### config.mk
export PLATFORM = asap7
export DESIGN_NAME = fp_div_flat
export DESIGN_NICKNAME = d
export VERILOG_FILES = /design/src/rtl/fp24_pkg.sv /design/src/rtl/fp_div_if.sv /design/src/rtl/fp_div_norm.sv /design/src/rtl/fp_div.sv /design/src/flat_wrapper.sv
export SDC_FILE = /design/constraint.sdc
export NUM_CORES = 1
export LEC_CHECK = 0
export CAP_MARGIN = 30
export CELL_PAD_IN_SITES_DETAIL_PLACEMENT = 1
export CELL_PAD_IN_SITES_GLOBAL_PLACEMENT = 1
export CORE_MARGIN = 1
export CORE_UTILIZATION = 54
export CORNER = WC
export CTS_CLUSTER_DIAMETER = 20
export DETAILED_ROUTE_END_ITERATION = 6
export DONT_BUFFER_PORTS = 1
export PLACE_DENSITY = 0.84
export SLEW_MARGIN = 20
export SYNTH_ARGS = -nofsm -noshare
export SYNTH_HDL_FRONTEND = slang
export SYNTH_SLANG_ARGS = --single-unit
### constraint.sdc
# times in ps, capacitances in fF
create_clock -name clk -period 1178 [get_ports clk]
set_input_delay 176.7 -clock clk [delete_from_list [all_inputs] [get_ports clk]]
set_output_delay 176.7 -clock clk [all_outputs]
set_load 0.5 [all_outputs]
### src/rtl/fp24_pkg.sv
// FP24 shared types: 1 sign, 7 exponent (bias 63), 16 fraction.
// Used by the FP24 divider and multiplier; holds divider FSM states.
package fp24_pkg;

  localparam int FP_EXP_W  = 7;
  localparam int FP_FRAC_W = 16;
  localparam int FP_BIAS   = 63;

  localparam logic [22:0] FP_MAX_MAG = 23'h7F_FFFF;

  typedef struct packed {
    logic                 sign;
    logic [FP_EXP_W-1:0]  exp;
    logic [FP_FRAC_W-1:0] frac;
  } fp24_t;

  typedef enum logic [1:0] {
    IDLE,
    DIV,
    NORM,
    DONE
  } div_state_e;

endpackage

### src/rtl/fp_div_if.sv
// Operand/result handshake bundle for the FP24 divider.
// slave: a_i, b_i, valid_i, ready_i in; ready_o, result_o, dz_o, valid_o out.
interface fp_div_if;

  logic [23:0] a_i;
  logic [23:0] b_i;
  logic        valid_i;
  logic        ready_o;
  logic [23:0] result_o;
  logic        dz_o;
  logic        valid_o;
  logic        ready_i;

  modport slave (
    input  a_i, b_i, valid_i, ready_i,
    output ready_o, result_o, dz_o, valid_o
  );

  modport master (
    output a_i, b_i, valid_i, ready_i,
    input  ready_o, result_o, dz_o, valid_o
  );

endinterface

### src/rtl/fp_div_norm.sv
// Combinational normalise/round/range check of the raw quotient.
// In: q, rem, e, sign. Out: res. FP_DIV_ROUND_EN selects RNE rounding.
module fp_div_norm
  import fp24_pkg::*;
(
  input  logic [18:0]       q,
  input  logic [17:0]       rem,
  input  logic signed [8:0] e,
  input  logic              sign,
  output fp24_t             res
);

  logic [15:0]       frac;
  logic              guard;
  logic              sticky;
  logic signed [8:0] ex;

`ifdef FP_DIV_ROUND_EN
  logic [16:0] sum;
`else
  logic unused_bits;
  assign unused_bits = guard ^ sticky;
`endif

  always_comb begin
    frac   = q[16:1];
    guard  = q[0];
    sticky = |rem;
    ex     = e - 9'sd1;
    if (q[18]) begin
      frac   = q[17:2];
      guard  = q[1];
      sticky = q[0] | (|rem);
      ex     = e;
    end
`ifdef FP_DIV_ROUND_EN
    sum = {1'b0, frac}
        + 17'(guard & (sticky | frac[0]));
    frac = sum[15:0];
    if (sum[16]) begin
      frac = '0;
      ex   = ex + 9'sd1;
    end
`endif
    res = '{sign: sign,
            exp:  ex[6:0],
            frac: frac};
    if (ex > 9'sd127) begin
      res = {sign, FP_MAX_MAG};
    end else if (ex <= 9'sd0) begin
      res = {sign, 23'b0};
    end
  end

endmodule

### src/rtl/fp_div.sv
// Iterative restoring FP24 divider, result = a / b, one op in flight.
// Ports: clk, rst_n (sync, low), io (fp_div_if.slave). Macro: FP_DIV_ROUND_EN.
module fp_div
  import fp24_pkg::*;
#(
  parameter int ITER = 19
) (
  input  logic     clk,
  input  logic     rst_n,
  fp_div_if.slave  io
);

  div_state_e state;
  div_state_e nxt;

  logic [4:0]        cnt;
  logic [ITER-1:0]   q;
  logic [17:0]       rem;
  logic [17:0]       mb;
  logic [17:0]       diff;
  logic              ge;
  logic signed [8:0] e;
  logic              sgn;
  fp24_t             res;
  logic              dz;
  fp24_t             norm_res;

  fp24_t a;
  fp24_t b;
  logic  a_zero;
  logic  b_zero;
  logic  last;

  assign a      = io.a_i;
  assign b      = io.b_i;
  assign a_zero = (a.exp == '0);
  assign b_zero = (b.exp == '0);
  assign last   = (cnt == 5'(ITER - 1));

  assign ge   = (rem >= mb);
  assign diff = ge ? rem - mb : rem;

  assign io.ready_o  = (state == IDLE);
  assign io.valid_o  = (state == DONE);
  assign io.result_o = res;
  assign io.dz_o     = dz;

  always_ff @(posedge clk) begin
    if (!rst_n) state <= IDLE;
    else        state <= nxt;
  end

  always_comb begin
    nxt = state;
    unique case (state)
      IDLE: begin
        if (io.valid_i)
          nxt = (a_zero | b_zero) ? DONE : DIV;
      end
      DIV:  if (last) nxt = NORM;
      NORM: nxt = DONE;
      DONE: if (io.ready_i) nxt = IDLE;
      default: nxt = IDLE;
    endcase
  end

  always_ff @(posedge clk) begin
    if (!rst_n) begin
      cnt <= '0;
      q   <= '0;
      rem <= '0;
      mb  <= '0;
      e   <= '0;
      sgn <= 1'b0;
      res <= '0;
      dz  <= 1'b0;
    end else begin
      unique case (state)
        IDLE: begin
          if (io.valid_i) begin
            sgn <= a.sign ^ b.sign;
            e   <= $signed({2'b00, a.exp})
                 - $signed({2'b00, b.exp})
                 + 9'sd63;
            rem <= {2'b01, a.frac};
            mb  <= {2'b01, b.frac};
            cnt <= '0;
            q   <= '0;
            if (b_zero) begin
              res <= {a.sign ^ b.sign, FP_MAX_MAG};
              dz  <= 1'b1;
            end else if (a_zero) begin
              res <= {a.sign ^ b.sign, 23'b0};
              dz  <= 1'b0;
            end
          end
        end
        DIV: begin
          q   <= {q[ITER-2:0], ge};
          rem <= diff << 1;
          cnt <= cnt + 5'd1;
        end
        NORM: begin
          res <= norm_res;
          dz  <= 1'b0;
        end
        default: ;
      endcase
    end
  end

  fp_div_norm u_norm (
    .q    (q),
    .rem  (rem),
    .e    (e),
    .sign (sgn),
    .res  (norm_res)
  );

endmodule

### src/flat_wrapper.sv
// flat-port wrapper written by rule: the top's interface ports become plain ports
module fp_div_flat import fp24_pkg::*;
#(
  parameter int ITER = 19
)
  (clk, rst_n, io_a_i, io_b_i, io_valid_i, io_ready_i, io_ready_o, io_result_o, io_dz_o, io_valid_o);
  fp_div_if io_i ();
  input  logic clk;
  input  logic rst_n;
  input wire logic [$bits(io_i.a_i)-1:0] io_a_i;
  input wire logic [$bits(io_i.b_i)-1:0] io_b_i;
  input wire logic [$bits(io_i.valid_i)-1:0] io_valid_i;
  input wire logic [$bits(io_i.ready_i)-1:0] io_ready_i;
  output wire logic [$bits(io_i.ready_o)-1:0] io_ready_o;
  output wire logic [$bits(io_i.result_o)-1:0] io_result_o;
  output wire logic [$bits(io_i.dz_o)-1:0] io_dz_o;
  output wire logic [$bits(io_i.valid_o)-1:0] io_valid_o;
  assign io_i.a_i = io_a_i;
  assign io_i.b_i = io_b_i;
  assign io_i.valid_i = io_valid_i;
  assign io_i.ready_i = io_ready_i;
  assign io_ready_o = io_i.ready_o;
  assign io_result_o = io_i.result_o;
  assign io_dz_o = io_i.dz_o;
  assign io_valid_o = io_i.valid_o;
  fp_div #(.ITER(ITER)) u_core (.clk(clk), .rst_n(rst_n), .io(io_i));
endmodule
### Word level (Yosys, flattened, before mapping)

Index checks and enable logic that the tools add are counted.

| word-level totals | value |
|---|---|
| input bits | 52 |
| output and inout bits | 27 |
| logic and storage cells | 62 |
| flip-flop bits (word level) | 96 |

| cells by class | value |
|---|---|
| order comparisons | 3 |
| muxes and demuxes | 24 |
| reduce and logical (&&, ||, !) cells | 9 |
| $add $sub $neg | 5 |
| equality and inequality tests | 8 |
| bitwise gates (word level) | 2 |

Operators by type and width:

| operator | count |
|---|---|
| 2-to-1 mux 24 bit | 3 |
| one-hot mux 24 bit (2 select lines) | 1 |
| 2-to-1 mux 23 bit | 2 |
| one-hot mux 19 bit (2 select lines) | 1 |
| one-hot mux 18 bit (2 select lines) | 1 |
| 2-to-1 mux 19 bit | 1 |
| >= comparator 18 x 17 -> 1 bit | 1 |
| 2-to-1 mux 18 bit | 1 |
| 2-to-1 mux 17 bit | 1 |
| subtractor 17 bit | 1 |
| 2-to-1 mux 16 bit | 1 |
| logical NOT 7 bit | 2 |
| one-hot mux 5 bit (2 select lines) | 1 |
| adder 9 x 7 -> 9 bit, second input constant | 1 |
| greater-than comparator 9 x 8 -> 1 bit, second input constant | 1 |
| <= comparator 9 x 1 -> 1 bit, second input constant | 1 |
| 2-to-1 mux 9 bit | 1 |
| subtractor 9 x 2 -> 9 bit, second input constant | 1 |
| 2-to-1 mux 2 bit | 4 |
| one-hot mux 2 bit (4 select lines) | 1 |
| subtractor 7 x 7 -> 8 bit | 1 |
| AND reduction 3 bit | 2 |
| adder 5 x 1 -> 5 bit, second input constant | 1 |
| == test 5 bit, second input constant | 1 |
| 13 further kinds | 19 |

### Depth between registers and ports, before layout

Gate-level depths: netlist of the first run.

| depth | value |
|---|---|
| word-level depth | 6 |
| gate-level depth with buffers | 14 |
| gate-level depth less buffers | 11 |

### Cells and area by module

Synthesis of the first run repeated with hierarchy kept, for this count alone.

| second synthesis, totals | value |
|---|---|
| cells, all modules | 897 |
| area, all modules | 104.043 sq um |

By module, submodules not included:

| module | instances | area an instance (sq um) | seq. area each (sq um) | cells an instance |
|---|---|---|---|---|
| fp_div | 1 | 92.350 | 27.994 | 772 |
| fp_div_norm | 1 | 11.693 | 0.000 | 125 |

### Least setup slack after synthesis of the first run

OpenSTA, ideal clock, no wires.

| timing path | value |
|---|---|
| kind | input -> register |
| start point | input port io_a_i[16] |
| end point | register u_core.e[6] |
| path buffers | 1 |
| path slack | 523.8 ps |
| cell stages on the path | 11 |
| required time | 1150.4 ps |
| data arrival time | 626.6 ps |
| setup time | 27.6 ps |
| cells stage by stage | INVx1 -> AOI22x1 -> AO21x1 -> FAx1 -> XNOR2x2 -> XNOR2x2 -> OR2x2 -> OR3x1 -> XOR2x2 -> OA211x2 -> BUFx2 |

| between the ends | value |
|---|---|
| cells in the longest elaborated chain, start to end | 2 |

RTL lines:

| what | line | RTL |
|---|---|---|
| start: declaration | flat_wrapper.sv:10 | `input wire logic [$bits(io_i.a_i)-1:0] io_a_i;` |
| subtractor 7 x 7 -> 8 bit | fp_div.sv:83 | `- $signed({2'b00, b.exp})` |
| adder 9 x 7 -> 9 bit | fp_div.sv:84 | `+ 9'sd63;` |
| end signal: assignment | fp_div.sv:82 | `e <= $signed({2'b00, a.exp})` |
| end: declaration | fp_div.sv:22 | `logic signed [8:0] e;` |

Every way passes these cells.
A chain may end at the register's enable or synchronous reset.

### Worst setup path after layout of the first run

| timing path | value |
|---|---|
| start point | register u_core.q[18] |
| end point | register u_core.res (netlist bit u_core.io.result_o[21]) |

| between the ends | value |
|---|---|
| cells in the longest elaborated chain, start to end | 5 |
| elaborated cells between the ends (all ways) | 6 |
| those cells by class | order compare: 2; mux: 4 |

RTL lines:

| what | line | RTL |
|---|---|---|
| start: declaration | fp_div.sv:17 | `logic [ITER-1:0] q;` |
| start signal: assignment | fp_div.sv:99 | `q <= {q[ITER-2:0], ge};` |
| 2-to-1 mux 9 bit (*) | fp_div_norm.sv:30 | `if (q[18]) begin` |
| <= comparator 9 x 1 -> 1 bit | fp_div_norm.sv:50 | `end else if (ex <= 9'sd0) begin` |
| 2-to-1 mux 23 bit | fp_div_norm.sv:50 |  |
| 2-to-1 mux 23 bit (*) | fp_div_norm.sv:48 | `if (ex > 9'sd127) begin` |
| one-hot mux 24 bit (2 select lines) (*) | fp_div.sv:78 | `unique case (state)` |
| end signal: assignment | fp_div.sv:90 | `res <= {a.sign ^ b.sign, FP_MAX_MAG};` |
| end signal: assignment | fp_div.sv:93 | `res <= {a.sign ^ b.sign, 23'b0};` |
| end signal: assignment | fp_div.sv:104 | `res <= norm_res;` |
| end: declaration | fp_div.sv:24 | `fp24_t res;` |

Every way passes the cells marked *; elsewhere a longest branch is shown, timed or not.

==> results of run 1 <==
[worst max-delay path by stage]
stage	start	endpoint	slack (ps)	depth (start not counted)
after floorplan	io_a_i[16]	u_core.e[6]	524	11
after global placement	u_core.q[18]	u_core.io.result_o[20]	477	9
after detailed placement	u_core.q[18]	u_core.io.result_o[18]	467	9
after CTS	u_core.q[18]	u_core.io.result_o[21]	458	9
after global routing	u_core.q[18]	u_core.io.result_o[18]	490	10
final	u_core.q[18]	u_core.io.result_o[21]	515	10
[power by group through the flow]
stage | combinational (W) | sequential (W) | clock [W]
after floorplan | 0.0000795 | 0.0000896 | 0
after global placement | 0.0000758 | 0.0000907 | 0
after detailed placement | 0.0000771 | 0.0000908 | 0
after CTS | 0.0000776 | 0.0000876 | 0.0000595
after global routing | 0.0000813 | 0.0000880 | 0.0000620
final | 0.0000780 | 0.0000876 | 0.0000591
[synth_stat cells, drive strengths merged]
cell,n,area (um^2)
BUF,101,8.91
INV,100,4.37
DFFHQN,96,28.0
OA211,80,9.33
AO21,64,5.60
AND2,54,4.84
XNOR2,49,8.06
NAND2,43,3.76
OA21,37,3.78
AO32,25,2.92
OR2,18,1.69
AND3,17,1.62
OR3,12,1.05
AO221,11,1.60
MAJ,11,1.44
XOR2,9,1.44
AOI21,7,0.816
NOR2,7,0.612
OR4,7,0.714
AND4,6,0.642
AO22,6,0.787
AOI211,4,0.700
OAI22,4,0.583
OA31,3,0.656
AND5,2,0.233
FA,2,0.408
NAND3,2,0.321
OAI21,2,0.233
AO31,1,0.233
AOI22,1,0.146
OA22,1,0.146
OR5,1,0.117
[routing by layer]
metal,routed length [um],vias up,part of all wire
M4,166,51,0.085
M2,697,3520,0.36
M5,69,0,0.035
M6,0,0,0
M3,1020,303,0.52
M1,-,2466,-
M7,0,-,0
[cells by family after synthesis]
family | synth area share
compound gates | 0.287
fa+ha+maj | 0.0193
simple gates | 0.163
flops | 0.292
buf+inv | 0.139
xor+xnor | 0.0993
[registers in the layout, indices dropped and copies added, names as in the netlist, 2 cells and up]
| register | cells |
|---|---|
| u_core.e | 9 |
| u_core.io.result_o | 24 |
| u_core.mb | 17 |
| u_core.state | 2 |
| u_core.rem | 18 |
| u_core.q | 19 |
| u_core.cnt | 5 |
[stage by stage]
step / util / hold slack (ps)
floorplan: - / 101
global placement: 0.513 / 101
detailed placement: 0.515 / 104
CTS: 0.532 / 81.6
global route: 0.536 / 84.1
finish: 0.536 / 93.6
[cell type report]
type | instances | area, um^2
Inverter | 100 | 4.37
Sequential cell | 96 | 28.0
Clock buffer | 12 | 2.00
Multi-Input combinational cell | 486 | 54.5
Tap cell | 98 | 2.86
Fill cell | 1178 | 81.6
Timing Repair Buffer | 12 | 1.30
Clock inverter | 4 | 1.11
==> flow_summary.yaml, run 1 <==
die:
  ios: 79
  initial_utilization: 0.545
  die_y_um: 15.3
  die_width_um: 15.3
  core_um2: 176
  dieArea_um2: 235
  rows: 49
critical_path:
  cp.required_ps: 1255
  slowest_stage: "DFFHQNx2"
  cp.buffers_inverters: 1
  path_max_fanout: 22
  rrSetupSlack_ps: 515
  reg2reg_from: "u_core.q[18]"
  crit_family: "simple AND/OR/NAND/NOR gates"
  crit_chain: "BUFx6f, AND3x4, AND3x2, AND2x4, AND4x1, AND2x2, AO21x1, AO21x1, AO21x1, AND3x1"
  crit_type: "reg -> reg"
  crit_path_frequent_cell: "AO21x1"
  r2r_end: "u_core.io.result_o[21]"
  crit_path_end_kind: "flop"
  rr_worst_depth: 10
  start_kind: "flop"
  arrival_ps: 740
  cpPeakStageDelay_ps: 127
placed_design:
  place_inst: 788
  place_ws_ps: 467
  hpwl_mm: 1.37
  port_buffers: 0
  placed_area_um2: 90.4
  globalplace.congestion: 0.576
clocking:
  cts_tree: "built"
  cts_htree_levels: 3
  clk_path_buf_depth: 2
  cts_sinks: 96
  hold_buffers: 0
  cts_setup_buffers: 0
  cts_root_buffer: "BUFx4"
  cts-buffers-inserted: 9
  clk_pin_slew_worst_paths_ps: 49
  ctsResizeCount: 0
  insertion_delay_ps: 100
finish:
  n_antenna_cell: 0
  nets: 759
  syn_to_final_growth_pct: -1.69
  fin_cells: 808
  drive_gt1_frac: 0.399
  stdcell_area_um2: 94.1
  final_cell_mix: "INVx1, DFFHQNx1, OA211x2, AO21x1, AND2x2"
  final_common_cell: "INVx1"
power_and_ir_drop:
  p_per_area_mw_per_mm2: 2390
  power.total_w: 0.000225
  intPower_w: 0.000155
  switching_power_w: 0.0000683
  netSwitchingFraction: 0.304
  power.share.combinational: 0.347
  seqPwrFrac: 0.390
  p_leak_nw: 1130
  irDropWorstVdd_mv: 0.940
  clockPowerShare: 0.263
drt:
  avgRoutedWirePerCell_um: 2.42
  drc: 0
  drt-pass1-iter-count: 4
  wl_mm: 1.96
  ant_nets: 0
  num_vias: 6340
  vias_per_cell: 7.85
  drtIter0Drc: 218
timing:
  setup_viol: 0
  fin_ws_ps: 515
  hold_violations: 0
  fin_skew_ps: 8.22
  relSlewSlack: 0.323
  worst-slew-pin-transition_ps: 217
  slew_viol_final: 0
  fin_setup_tns_ps: 0
  fin_crit_ps: 663
  fin_crit_sh: 0.563
  max_freq_mhz: 1510
  rsz0062_at_grt: "no"
run:
  max_cap_violations: 0
worst_hold_path:
  min_from: "rst_n"
  worstHoldPathType: "in -> reg"
  hold_depth: 1
  holdPathEnd: "u_core.q[1]"
synth:
  synth.distinct_cells: 46
  synth_cells: 783
  mappedNetlistArea_um2: 95.8
  yosysWarnings: 1
  ys_seq_elements: 96
  synth_nets: 837
  yosysSeqAreaShare: 0.292
  syn_avg_cell_area_um2: 0.122
global_route:
  grtUsagem4: 0.0352
  grt_max_degree: 96
  gr-usage-all-layers: 0.102
  use_m3: 0.228
  gr-total-overflow: 0
  grt_pass1_wl_mm: 3.04
  first_global_vias: 6178
  top_usage_layer: "M3"
  grtUsagem2: 0.204
outcome:
  status: "complete, no violations"
Note: power is estimated with default switching activity, not from simulation.
==> inputs of run 2 (changes only) <==
--- a/config.mk
+++ b/config.mk
@@ -9,12 +9,12 @@
 export CELL_PAD_IN_SITES_DETAIL_PLACEMENT = 1
 export CELL_PAD_IN_SITES_GLOBAL_PLACEMENT = 1
 export CORE_MARGIN = 1
-export CORE_UTILIZATION = 54
+export CORE_UTILIZATION = 50
 export CORNER = WC
 export CTS_CLUSTER_DIAMETER = 20
 export DETAILED_ROUTE_END_ITERATION = 6
 export DONT_BUFFER_PORTS = 1
-export PLACE_DENSITY = 0.84
+export PLACE_DENSITY = 0.79
 export SLEW_MARGIN = 20
 export SYNTH_ARGS = -nofsm -noshare
 export SYNTH_HDL_FRONTEND = slang
==> constraint.sdc (replaced) <==
# times in ps, capacitances in fF
create_clock -name clk -period 620 [get_ports clk]
set_input_delay 93 -clock clk [delete_from_list [all_inputs] [get_ports clk]]
set_output_delay 93 -clock clk [all_outputs]
set_load 0.5 [all_outputs]
==> run 2 against run 1 <==
  * Global-route usage fell by 0.38 points
  * Total power increased by 81%
  * Wire length rose by 3.2%
  * Worst hold slack got worse by 83 ps
  * Sequential power is 88% higher
  * Die area rose by 6.9%
  * Utilization down 3.2 points
  * Critical path depth is 1 higher
  * Critical endpoint is now u_core.rem[11]
  * Largest cell class unchanged
  * Largest power group unchanged
==> flow_summary.yaml, run 2 (synthesis gave the netlist of run 1 again) <==
global_route:
  grtUsagem2: 0.199
  gr-total-overflow: 0
  top_usage_layer: "M3"
  grt_max_degree: 72
  gr-usage-all-layers: 0.0981
  first_global_vias: 6297
  grtUsagem4: 0.0301
  grt_pass1_wl_mm: 3.13
  use_m3: 0.218
clocking:
  cts_tree: "built"
  cts_setup_buffers: 0
  insertion_delay_ps: 99
  cts_sinks: 96
  clk_pin_slew_worst_paths_ps: 47
  cts_htree_levels: 3
  hold_buffers: 5
  clk_path_buf_depth: 2
  cts_root_buffer: "BUFx4"
  cts-buffers-inserted: 9
  ctsResizeCount: 0
drt:
  avgRoutedWirePerCell_um: 2.46
  drt-pass1-iter-count: 4
  ant_nets: 0
  num_vias: 6501
  drtIter0Drc: 147
  drc: 0
  wl_mm: 2.02
  vias_per_cell: 7.92
timing:
  setup_viol: 0
  hold_violations: 0
  max_freq_mhz: 1660
  slew_viol_final: 0
  rsz0062_at_grt: "no"
  fin_crit_ps: 601
  fin_setup_tns_ps: 0
  fin_crit_sh: 0.970
  fin_ws_ps: 18.6
  fin_skew_ps: 7.88
  relSlewSlack: 0.252
  worst-slew-pin-transition_ps: 239
die:
  dieArea_um2: 251
  initial_utilization: 0.515
  die_width_um: 15.8
  rows: 50
  die_y_um: 15.8
  ios: 79
  core_um2: 186
finish:
  fill_cells: 1259
  drive_gt1_frac: 0.408
  largest_reg_flops: 24
  nets: 770
  syn_to_final_growth_pct: -2.21
  n_antenna_cell: 0
  final_cell_mix: "INVx1, DFFHQNx1, OA211x2, AO21x1, AND2x2"
  final_common_cell: "INVx1"
critical_path:
  reg2reg_from: "u_core.mb[0]"
  path_max_fanout: 10
  cp.required_ps: 714
  arrival_ps: 695
  crit_type: "reg -> reg"
  crit_start: "u_core.mb[0]"
  crit_path_end_kind: "flop"
  start_kind: "flop"
power_and_ir_drop:
  power.share.combinational: 0.368
  p_per_area_mw_per_mm2: 4340
  intPower_w: 0.000280
  clockPowerShare: 0.226
  switching_power_w: 0.000126
  netSwitchingFraction: 0.309
  p_leak_nw: 1120
  seqPwrFrac: 0.406
  irDropWorstVdd_mv: 1.48
worst_hold_path:
  min_from: "io_valid_i"
  worstHoldPathType: "in -> reg"
placed_design:
  place_ws_ps: 28.2
  port_buffers: 0
  globalplace.congestion: 0.584
  hpwl_mm: 1.40
run:
  max_cap_violations: 0
outcome:
  status: "complete, no violations"
## run 2: power groups by stage
stage                     Clock (W)  Combinational [W]  Sequential [W]
after global placement            0           0.000145        0.000171
after global routing      0.0000970           0.000156        0.000166
final                     0.0000919           0.000150        0.000165
after floorplan                   0           0.000150        0.000170
after detailed placement          0           0.000147        0.000171
after CTS                 0.0000932           0.000149        0.000165
## run 2: path summary, 6_finish.rpt
| check | end | slack, ps | cells after the start |
|---|---|---|---|
| worst max-delay path | u_core.rem[11] | 19 | 11 |
| worst max register to register | u_core.rem[11] | 19 | 11 |
| worst min-delay path | u_core.state[0] | 11 | 1 |
| worst min register to register | u_core.rem[17] | 102 | 2 |
## run 2: cell type report
type / instances / area (um^2) / share of cell area
clock inverters: 4 / 0.598 / 0.00638
repair buffers: 23 / 1.71 / 0.0182
multi-input cells: 486 / 54.5 / 0.582
inverters: 100 / 4.37 / 0.0467
clock buffers: 12 / 1.55 / 0.0165
flip-flops and latches: 96 / 28.0 / 0.299
well taps: 100 / 2.92 / 0.0311
## run 2: critical path: stages, from the launching register on
cell and delay [ps]:
DFFHQNx1 89, INVx1 23, AND2x2 35, FAx1 35
MAJx2 55, OA211x2 58, OA21x2 50, OA21x2 61
OA211x2 62, XNOR2x1 32, AO221x1 43, OA211x2 54
## run 2: metrics by stage
stage               power [W]  instances  hold slack [ps]   util  instance area, um^2
floorplan            0.000320        783              101      -                 95.8
global placement     0.000316        799              101  0.490                 91.1
detailed placement   0.000318        799              102  0.490                 91.1
CTS                  0.000407        820             2.07  0.503                 93.6
global route         0.000418        821            0.181  0.504                 93.6
finish               0.000406        821             11.1  0.504                 93.6
## run 2: layer usage
metal / wire (um) / vias to the layer above
M7: 0 / -
M6: 0 / 0
M5: 66 / 0
M4: 166 / 65
M3: 1040 / 316
M2: 743 / 3636
M1: - / 2484
==> inputs of run 3 (changes only) <==
--- a/config.mk
+++ b/config.mk
@@ -14,7 +14,7 @@
 export CTS_CLUSTER_DIAMETER = 20
 export DETAILED_ROUTE_END_ITERATION = 6
 export DONT_BUFFER_PORTS = 1
-export PLACE_DENSITY = 0.79
+export PLACE_DENSITY = 0.78
 export SLEW_MARGIN = 20
 export SYNTH_ARGS = -nofsm -noshare
 export SYNTH_HDL_FRONTEND = slang
==> run 3 against run 2 <==
  * Wire length shrank 1.2%
  * Critical path depth is the same
  * Global-route usage shrank 0.25 points
  * Flip-flop and latch count is the same
==> flow_summary.yaml, run 3 (synthesis gave the netlist of run 1 again) <==
global_route:
  grt_pass1_wl_mm: 3.07
  grt_max_degree: 84
  grtUsagem4: 0.0273
  gr-total-overflow: 0
  gr-usage-all-layers: 0.0956
  grtUsagem2: 0.197
  use_m3: 0.211
  top_usage_layer: "M3"
  first_global_vias: 6253
critical_path:
  start_kind: "flop"
  cp.buffers_inverters: 1
  crit_path_end_kind: "flop"
  slowest_stage: "DFFHQNx1"
  crit_chain: "INVx1, AND2x2, FAx1, MAJx2, OA211x2, OA21x2, OR2x4, AO21x1, XNOR2x2, AND4x2, OA31x2"
  cp.required_ps: 697
  arrival_ps: 678
  crit_family: "compound AO/OA/AOI/OAI gates"
  crit_type: "reg -> reg"
  path_max_fanout: 6
  cpPeakStageDelay_ps: 90
clocking:
  cts_sinks: 96
  cts_tree: "built"
  clk_path_buf_depth: 2
  cts-buffers-inserted: 9
  cts_setup_buffers: 0
  cts_htree_levels: 3
  ctsResizeCount: 0
  clk_pin_slew_worst_paths_ps: 45
  insertion_delay_ps: 98
  cts_root_buffer: "BUFx4"
timing:
  fin_ws_ps: 19.3
  relSlewSlack: 0.254
  rsz0062_at_grt: "no"
  worst-slew-pin-transition_ps: 239
  hold_ws_ps: 12.7
  fin_setup_tns_ps: 0
  fin_crit_sh: 0.969
  max_freq_mhz: 1660
  fin_crit_ps: 601
  fin_skew_ps: 7.56
  hold_violations: 0
  setup_viol: 0
  slew_viol_final: 0
drt:
  vias_per_cell: 7.87
  ant_nets: 0
  drc: 0
  drtIter0Drc: 169
  wl_mm: 1.99
  drt-pass1-iter-count: 4
  num_vias: 6443
  avgRoutedWirePerCell_um: 2.43
run:
  max_cap_violations: 0
die:
  rows: 50
  core_um2: 186
  dieArea_um2: 251
  initial_utilization: 0.515
  die_width_um: 15.8
  ios: 79
  die_y_um: 15.8
finish:
  fill_cells: 1255
  ff_latch_area_um2: 28.0
  n_antenna_cell: 0
  multi_input_area_um2: 54.6
  largest_reg_flops: 24
  final_common_cell: "INVx1"
  final_cell_mix: "INVx1, DFFHQNx1, OA211x2, AO21x1, AND2x2"
  syn_to_final_growth_pct: -2.16
  drive_gt1_frac: 0.406
  nets: 768
worst_hold_path:
  worstHoldPathType: "in -> reg"
power_and_ir_drop:
  clockPowerShare: 0.238
  power.share.combinational: 0.363
  p_leak_nw: 1120
  seqPwrFrac: 0.399
  p_per_area_mw_per_mm2: 4410
  intPower_w: 0.000285
  netSwitchingFraction: 0.306
  irDropWorstVdd_mv: 1.50
  switching_power_w: 0.000126
placed_design:
  port_buffers: 0
  place_ws_ps: 22.5
  globalplace.congestion: 0.583
  hpwl_mm: 1.38
outcome:
  status: "complete, no violations"
-- run 3: cell types whose count changed in the layout (fill, tap and decap cells not counted), sizes merged --
cell | before | now
INV | 103 | 102
BUF | 35 | 33
OA21 | 37 | 38
-- run 3: per-stage QoR --
stage,power [W],cells,cell area [um^2],utilization
floorplan,0.000320,783,95.8,-
global placement,0.000316,798,91.0,0.489
detailed placement,0.000318,798,91.0,0.489
CTS,0.000413,816,93.4,0.503
global route,0.000425,819,93.7,0.504
finish,0.000413,819,93.7,0.504
-- run 3: worst reg2reg max path, stage by stage, from the launching register on --
cell and delay, ps:
DFFHQNx1 90, INVx1 24, AND2x2 36, FAx1 35
MAJx2 55, OA211x2 58, OA21x2 54, OR2x4 53
AO21x1 35, XNOR2x2 47, AND4x2 53, OA31x2 40
-- run 3: path summary, 6_finish.rpt --
kind / cells past startpoint / end / start / slack [ps]
hold / removal: 1 / u_core.mb[5] / io_b_i[5] / 13
setup / recovery: 11 / u_core.rem[13] / u_core.mb[0] / 19
setup reg to reg: 11 / u_core.rem[13] / u_core.mb[0] / 19
hold reg to reg: 2 / u_core.q[18] / u_core.q[17] / 101
-- run 3: layer usage --
metal  wire length [um]  share of wire
M4                  159          0.080
M6                    0              0
M7                    0              0
M5                   77          0.039
M2                  728           0.37
M3                 1030           0.52
-- run 3: cell type report --
cell class	instances	area share
multi-input combinational	487	0.583
timing repair buffer	20	0.0157
tap	100	0.0311
inverter	100	0.0467
clock buffer	13	0.0191
clock inverter	3	0.00560
sequential	96	0.299
-- run 3: repair_timing --
item | in CTS | in global routing
hold buffers | 2 | 2
endpoints found under the setup margin | 0 | 3
endpoints found under the hold margin | 7 | 11
-- run 3: power by group through the flow --
stage	Combinational, W	Sequential, W	Clock, W
floorplan	0.000150	0.000170	0
global route	0.000156	0.000166	0.000104
CTS	0.000148	0.000165	0.0000996
finish	0.000150	0.000165	0.0000981
global placement	0.000145	0.000171	0
detailed placement	0.000147	0.000171	0
